`config.mk`:
```
export PLATFORM = asap7
export DESIGN_NAME = calc_key_entry
export DESIGN_NICKNAME = d
export VERILOG_FILES = /design/src/rtl/calc_key_entry.sv
export SDC_FILE = /design/constraint.sdc
export NUM_CORES = 1
export LEC_CHECK = 0
export ABC_CLOCK_PERIOD_IN_PS = 620
export BUFFER_PORTS_ARGS = -buffer_cell BUFx2_ASAP7_75t_R
export CAP_MARGIN = 20
export CORE_MARGIN = 2.5
export CORE_UTILIZATION = 51
export CORNER = BC
export DETAILED_ROUTE_END_ITERATION = 7
export GPL_ROUTABILITY_DRIVEN = 1
export PLACE_DENSITY = 0.76
export SLEW_MARGIN = 15
export SYNTH_ARGS = -nofsm -noshare
export SYNTH_HDL_FRONTEND = slang
export SYNTH_SLANG_ARGS = --single-unit
```
`constraint.sdc`:
```
# times in ps, capacitances in fF
create_clock -name clk -period 620 [get_ports clk]
set_input_delay 155 -clock clk [delete_from_list [all_inputs] [get_ports clk]]
set_output_delay 155 -clock clk [all_outputs]
set_load 5 [all_outputs]
```
`src/rtl/calc_key_entry.sv`:
```
// Calculator operand-entry sequencer: keypad events -> BCD operands/op select,
// ALU evaluation timing, result hold for display and result chaining.
module calc_key_entry #(
  parameter int CALC_CYCLES = 2
) (
  input  logic        clk,
  input  logic        reset,
  input  logic        key_valid,
  input  logic [3:0]  key_code,
  input  logic [15:0] alu_res,
  input  logic        alu_sign,
  input  logic        alu_ovf,
  output logic [15:0] reg1,
  output logic [15:0] reg2,
  output logic        regop,
  output logic        busy,
  output logic        res_valid,
  output logic [15:0] disp_bcd,
  output logic        disp_sign,
  output logic        disp_err
);

  typedef enum logic [1:0] {ENTER_A, ENTER_B, CALC, SHOW} state_t;

  localparam logic [3:0] K_ADD = 4'hA;
  localparam logic [3:0] K_SUB = 4'hB;
  localparam logic [3:0] K_EQ  = 4'hC;
  localparam logic [3:0] K_CLR = 4'hD;
  localparam logic [3:0] WAIT_LOAD = 4'(CALC_CYCLES);

  state_t      state, state_nx;
  logic [15:0] reg1_nx, reg2_nx;
  logic        regop_nx;
  logic [2:0]  cnt, cnt_nx;
  logic [3:0]  wcnt, wcnt_nx;
  logic [15:0] held_res, held_res_nx;
  logic        held_sign, held_sign_nx;
  logic        held_ovf, held_ovf_nx;
  logic        res_valid_nx;

  logic is_digit, is_op, is_eq, is_clr;

  assign is_digit = key_valid && (key_code <= 4'd9);
  assign is_op    = key_valid && ((key_code == K_ADD) || (key_code == K_SUB));
  assign is_eq    = key_valid && (key_code == K_EQ);
  assign is_clr   = key_valid && (key_code == K_CLR);

  // Leading zeros into an all-zero operand don't consume digit capacity.
  function automatic logic digit_ok(input logic [15:0] r, input logic [2:0] c,
                                    input logic [3:0] d);
    return (c < 3'd4) && !((d == 4'd0) && (r == 16'd0));
  endfunction

  always_comb begin
    state_nx     = state;
    reg1_nx      = reg1;
    reg2_nx      = reg2;
    regop_nx     = regop;
    cnt_nx       = cnt;
    wcnt_nx      = wcnt;
    held_res_nx  = held_res;
    held_sign_nx = held_sign;
    held_ovf_nx  = held_ovf;
    res_valid_nx = 1'b0;
    if (is_clr) begin
      state_nx     = ENTER_A;
      reg1_nx      = 16'd0;
      reg2_nx      = 16'd0;
      regop_nx     = 1'b1;
      cnt_nx       = 3'd0;
      wcnt_nx      = 4'd0;
      held_res_nx  = 16'd0;
      held_sign_nx = 1'b0;
      held_ovf_nx  = 1'b0;
    end else begin
      unique case (state)
        ENTER_A: begin
          if (is_digit && digit_ok(reg1, cnt, key_code)) begin
            reg1_nx = {reg1[11:0], key_code};
            cnt_nx  = cnt + 3'd1;
          end else if (is_op) begin
            regop_nx = (key_code == K_ADD);
            reg2_nx  = 16'd0;
            cnt_nx   = 3'd0;
            state_nx = ENTER_B;
          end
        end
        ENTER_B: begin
          if (is_digit && digit_ok(reg2, cnt, key_code)) begin
            reg2_nx = {reg2[11:0], key_code};
            cnt_nx  = cnt + 3'd1;
          end else if (is_op) begin
            regop_nx = (key_code == K_ADD);
          end else if (is_eq) begin
            wcnt_nx  = WAIT_LOAD;
            state_nx = CALC;
          end
        end
        CALC: begin
          // Last busy cycle: ALU output has settled on the frozen operands.
          if (wcnt <= 4'd1) begin
            held_res_nx  = alu_res;
            held_sign_nx = alu_sign;
            held_ovf_nx  = alu_ovf;
            res_valid_nx = 1'b1;
            wcnt_nx      = 4'd0;
            state_nx     = SHOW;
          end else begin
            wcnt_nx = wcnt - 4'd1;
          end
        end
        SHOW: begin
          if (is_digit) begin
            reg1_nx  = {12'd0, key_code};
            cnt_nx   = (key_code != 4'd0) ? 3'd1 : 3'd0;
            reg2_nx  = 16'd0;
            state_nx = ENTER_A;
          end else if (is_op && !held_sign && !held_ovf) begin
            reg1_nx  = held_res;
            regop_nx = (key_code == K_ADD);
            reg2_nx  = 16'd0;
            cnt_nx   = 3'd0;
            state_nx = ENTER_B;
          end
        end
        default: state_nx = ENTER_A;
      endcase
    end
  end

  always_ff @(posedge clk) begin
    if (reset) begin
      state     <= ENTER_A;
      reg1      <= 16'd0;
      reg2      <= 16'd0;
      regop     <= 1'b1;
      cnt       <= 3'd0;
      wcnt      <= 4'd0;
      held_res  <= 16'd0;
      held_sign <= 1'b0;
      held_ovf  <= 1'b0;
      res_valid <= 1'b0;
    end else begin
      state     <= state_nx;
      reg1      <= reg1_nx;
      reg2      <= reg2_nx;
      regop     <= regop_nx;
      cnt       <= cnt_nx;
      wcnt      <= wcnt_nx;
      held_res  <= held_res_nx;
      held_sign <= held_sign_nx;
      held_ovf  <= held_ovf_nx;
      res_valid <= res_valid_nx;
    end
  end

  assign busy = (state == CALC);

  always_comb begin
    disp_bcd  = reg1;
    disp_sign = 1'b0;
    disp_err  = 1'b0;
    unique case (state)
      ENTER_A: disp_bcd = reg1;
      ENTER_B, CALC: disp_bcd = reg2;
      SHOW: begin
        disp_bcd  = held_res;
        disp_sign = held_sign;
        disp_err  = held_ovf;
      end
      default: disp_bcd = reg1;
    endcase
  end

endmodule

```
==> results of run 1 <==
[metrics by stage]
stage          cells  hold WS, ps  area (µm²)
2_1_floorplan    459         43.6        54.2
3_3_place_gp     575         45.6        58.9
3_5_place_dp     577         45.6        59.4
4_1_cts          593         46.3        60.8
5_1_grt          595         48.3        61.5
6_report         595         46.3        61.5
[registers in the layout (all words and copies together), names as in the netlist]
register / flops
held_res: 16
reg1: 16
reg2: 16
wcnt: 4
cnt: 3
state: 2
held_ovf: 1
held_sign: 1
regop: 1
res_valid: 1
[kinds of logic after synthesis]
family | count (synthesis) | synth area share
buf+inv | 94 | 0.106
compound gates | 162 | 0.324
simple gates | 142 | 0.242
flops | 61 | 0.328
[power by group through the flow]
stage                     Sequential (mW)  Combinational, mW  Clock [mW]
after CTS                           0.160             0.0672       0.101
after global placement              0.165             0.0654           0
final                               0.157             0.0696       0.100
after global routing                0.158             0.0727       0.106
after floorplan                     0.163             0.0540           0
after detailed placement            0.165             0.0669           0
[cell type report]
class                           count  area [µm²]
Fill cell                         602        41.0
Multi-Input combinational cell    304        30.7
Sequential cell                    61        17.8
Timing Repair Buffer               81        6.75
Inverter                           59        2.64
Tap cell                           74        2.16
Clock buffer                       16        1.46
[how the worst min path moves through the flow]
stage               startpoint       to
global placement       wcnt[3]  wcnt[3]
detailed placement      cnt[2]   cnt[2]
floorplan               cnt[2]   cnt[2]
global route           wcnt[3]  wcnt[3]
finish                  cnt[2]   cnt[2]
CTS                    wcnt[3]  wcnt[3]
[routing by layer]
metal  share of wire  GRT usage  vias up  routed length (µm)
M7                 0          0        -                   0
M6                 0          0        0                   0
M5             0.044     0.0226        0                  61
M4              0.15     0.0402       62                 201
M3              0.45      0.130      308                 617
M2              0.36      0.155     2312                 501
M1                 -          -     1693                   -
[layout by cell type, fill, tap and decap left out, types with 2 or more instances in the layout]
master	instances
AND2x2	21
AND3x1	26
AND4x1	12
AO21x1	57
AO22x1	12
AOI211x1	2
AOI21x1	8
AOI221x1	2
BUFx12	2
BUFx16f	2
BUFx2	89
BUFx4f	3
DFFHQNx1	60
INVx1	56
INVx2	2
NAND2x1	43
NAND2x2	2
NOR2x1	29
OA211x2	51
OA21x2	23
OAI21x1	3
OAI22x1	2
OR3x1	3
==> flow_metrics.py, run 1 <==
metrics = {
    "floorplan": {
        "die_h_um": 15.3,
        "core_area_um2": 102,
        "ios": 78,
        "floorplan.rows": 37,
        "die_width_um": 15.3,
        "start_util": 0.529,
        "dieArea_um2": 234,
    },
    "place": {
        "place_congestion": 0.600,
        "portBuffers": 77,
        "place_hpwl_um": 1040,
        "dp_slack_ps": 221,
    },
    "detailed_routing": {
        "num_vias": 4375,
        "viasPerCell": 7.35,
        "drtAntennaViolNets": 0,
        "drt_iter0_drc": 117,
        "dr.pass1.iters": 4,
        "route.detailed.drc": 0,
        "wl_per_cell_um": 2.32,
        "wl_um": 1380,
    },
    "timing": {
        "skew_ps": 4.15,
        "setup_viol": 0,
        "slew_violations": 0,
        "fmax_mhz": 2280,
        "slew_headroom": 0.407,
        "period_needed_ps": 439,
        "tightest_slew_ps": 190,
        "rsz0062_at_grt": "no",
        "period_share": 0.709,
        "setup_slack_ps": 181,
        "setup-tns-final_ps": 0,
        "hold_viol": 0,
    },
    "power": {
        "ir_worst_vdd_mv": 2.30,
        "power_density_nw_per_um2": 5320,
        "internal_power_mw": 0.230,
        "power_switching_mw": 0.0971,
        "p_sw_frac": 0.297,
        "p_leak_nw": 41.5,
        "p_clk_frac": 0.306,
        "p_seq_frac": 0.481,
        "comb_power_share": 0.213,
        "finalPower_mw": 0.327,
    },
    "setup_path": {
        "timing.rr.end": "reg1[15]",
        "cp-end-kind": "primary output",
        "cp.depth": 4,
        "crit_family": "flip-flops",
        "path_buf_inv": 3,
        "startpoint_type": "flop",
        "path_cells": "INVx3 > NAND2x2 > INVx2 > BUFx2",
        "arrival_ps": 284,
        "slowest_stage": "DFFHQNx1",
        "crit_start": "state[1]",
        "r2r_cells": 4,
        "rrSetupSlack_ps": 277,
        "cp-endpoint": "busy",
        "reg2reg_from": "state[1]",
        "worst-setup-path-type": "reg -> out",
        "worstPathRequired_ps": 465,
        "slowest_delay_ps": 101,
        "path_max_fanout": 25,
    },
    "yosys": {
        "synth_most_common_cell": "DFFHQNx1",
        "synth_commonest_cells": "61 x DFFHQNx1, 57 x AO21x1, 56 x INVx1",
        "synth_top_area_frac": 0.328,
        "ys_async_sr_fraction": 0,
        "netlist_area_um2": 54.2,
        "ys_ff_latch": 61,
        "yosysTopAreaCell": "DFFHQNx1",
        "synth_cell_type_count": 32,
        "synth_cells": 459,
        "synthesis.nets": 484,
        "yosys-top-cells-area": "DFFHQNx1 33%, OA211x2 11%, AO21x1 9.2%, NAND2x1 6.9%, NOR2x1 4.7%",
        "syn_area_per_cell_um2": 0.118,
        "ys_seq_area_frac": 0.328,
        "ys_warn_count": 1,
        "ys.flop_type": "DFFHQNx1",
    },
    "clock_network": {
        "clk_pin_slew_ps": 24,
        "cts_hold_buf": 0,
        "postCtsSetupRepairBufs": 0,
        "cts_buffers": 9,
        "cts_max_path_buffers": 2,
        "cts_sinks": 61,
        "cts_root_buf": "BUFx2",
        "clock_latency_ps": 46,
        "h-tree-depth": 3,
        "cts_resized": 0,
        "cts_tree": "built",
    },
    "cells_and_area": {
        "drive_gt1_frac": 0.393,
        "area_growth_pct": 13.4,
        "fin_util": 0.600,
        "nets": 541,
        "n_antenna_cell": 0,
    },
    "global_route": {
        "grtUsageTotal": 0.0711,
        "grt_max_degree": 74,
        "grt_pass1_vias": 3999,
        "grt_pass1_wl_um": 2100,
        "grt_remaining_overflow": 0,
    },
    "min_path": {
        "min_path_type": "reg -> reg",
        "min_path_cells": 1,
    },
    "flow_run": {
        "max_cap_violations": 0,
    },
    "outcome": {
        "status": "finished, final reports clean",
    },
}
No activity file was read; power rests on OpenSTA's default activity.
==> run 2: changes to the inputs <==
Settings changed: ABC_CLOCK_PERIOD_IN_PS 620 to 425.
Clock period 620 ps to 425 ps, I/O delays scaled along.
==> run 2 against run 1 <==
Compared with the run above: first-iteration DRC count grew 17%; cell area grew 0.31%; die area is the same; critical path type unchanged; critical endpoint is now disp_bcd[11].
==> flow_metrics.py, run 2 (synthesis results as in run 1) <==
metrics = {
    "outcome": {
        "status": "finished, final reports clean",
    },
    "timing": {
        "skew_ps": 4.40,
        "period_share": 0.879,
        "period_needed_ps": 374,
        "tightest_slew_ps": 132,
        "setup-tns-final_ps": 0,
        "slew_headroom": 0.586,
        "fmax_mhz": 2680,
        "hold_viol": 0,
        "slew_violations": 0,
        "rsz0062_at_grt": "no",
        "setup_viol": 0,
        "setup_slack_ps": 51.2,
    },
    "global_route": {
        "grtUsageTotal": 0.0723,
        "grt_remaining_overflow": 0,
        "grt_pass1_vias": 4008,
        "grt_max_degree": 57,
        "grt_pass1_wl_um": 2120,
    },
    "clock_network": {
        "cts_sinks": 61,
        "cts_root_buf": "BUFx2",
        "cts_resized": 0,
        "h-tree-depth": 3,
        "cts_hold_buf": 0,
        "cts_buffers": 9,
        "cts_max_path_buffers": 2,
        "clk_pin_slew_ps": 27,
        "clock_latency_ps": 47,
        "cts_tree": "built",
        "postCtsSetupRepairBufs": 0,
    },
    "cells_and_area": {
        "drive_gt1_frac": 0.393,
        "layout_commonest_cell": "BUFx2",
        "fillCellCount": 581,
        "multiInputGateArea_um2": 30.7,
        "nets": 541,
        "n_antenna_cell": 0,
        "register_area_um2": 17.8,
        "final_cell_mix": "86 x BUFx2, 60 x DFFHQNx1, 57 x AO21x1",
        "area_growth_pct": 13.7,
        "top_regs": "held_res x16, reg1 x16, reg2 x16",
        "fin_cells": 595,
    },
    "floorplan": {
        "die_h_um": 15.3,
        "start_util": 0.529,
        "ios": 78,
        "floorplan.rows": 37,
        "core_area_um2": 102,
        "die_width_um": 15.3,
        "dieArea_um2": 234,
    },
    "place": {
        "dp_cells": 579,
        "place_congestion": 0.604,
        "place_hpwl_um": 1060,
        "portBuffers": 77,
        "dp_slack_ps": 110,
    },
    "power": {
        "ir_worst_vdd_mv": 3.44,
        "power_density_nw_per_um2": 9040,
        "p_leak_nw": 41.3,
    },
    "min_path": {
        "min_path_type": "reg -> reg",
    },
    "detailed_routing": {
        "viasPerCell": 7.51,
        "wl_um": 1420,
        "drtAntennaViolNets": 0,
        "route.detailed.drc": 0,
        "wl_per_cell_um": 2.39,
        "highest_layer": "M5",
        "drt_iter0_drc": 137,
        "wl_m4_um": 231,
        "drt-m2-wl_um": 496,
        "num_vias": 4466,
        "route.m3.wl_um": 634,
        "dr.pass1.iters": 4,
    },
    "setup_path": {
        "slowest_delay_ps": 93,
        "worstPathRequired_ps": 319,
        "slowest_stage": "DFFHQNx2",
        "startpoint_type": "flop",
        "arrival_ps": 268,
        "worst-setup-path-type": "reg -> out",
        "cp-end-kind": "primary output",
        "path_max_fanout": 39,
        "path_cells": "BUFx6f > NAND2x1 > OA211x2 > AO21x1 > BUFx2",
    },
    "flow_run": {
        "max_cap_violations": 0,
    },
}
-- run 2: power breakdown --
part,internal (mW),switching [mW],total [mW],leakage (nW)
Clock,0.140,0.0888,0.229,2.09
Sequential,0.223,0.00786,0.231,10.0
Combinational,0.0401,0.0572,0.0973,29.2
Total,0.404,0.154,0.557,41.3
-- run 2: metal layers --
metal,vias up,global-route usage
M7,-,0
M6,0,0
M5,0,0.0254
M4,57,0.0402
M3,349,0.133
M2,2367,0.156
M1,1693,-
-- run 2: path summary, 6_finish.rpt --
kind                            slack [ps]  cells after the start     start           end
worst max register to register         117                      6  state[0]       reg2[8]
worst min-delay path                    46                      1    cnt[2]        cnt[2]
worst max-delay path                    51                      5  state[0]  disp_bcd[11]
worst min register to register          46                      1    cnt[2]        cnt[2]
-- run 2: cell type report --
cell class,count,area share
clock inverter,2,0.00236
multi-input combinational,304,0.497
timing repair buffer,81,0.0977
sequential,61,0.289
inverter,59,0.0428
clock buffer,14,0.0362
tap,74,0.0350
-- run 2: stage by stage --
stage / instance area [µm²] / power (mW) / util / hold WS [ps]
3_3_place_gp: 59.3 / 0.336 / 0.578 / 45.7
4_1_cts: 61.7 / 0.557 / 0.602 / 46.2
6_report: 61.7 / 0.557 / 0.602 / 46.1
2_1_floorplan: 54.2 / 0.316 / - / 43.6
3_5_place_dp: 59.3 / 0.337 / 0.578 / 45.2
5_1_grt: 61.7 / 0.568 / 0.602 / 47.8
-- run 2: worst max-delay path, delay by kind of cell, from the launching register on --
kind | cells | cell delay, ps
simple gates | 1 | 17
flops | 1 | 93
compound gates | 2 | 33
buf+inv | 2 | 63
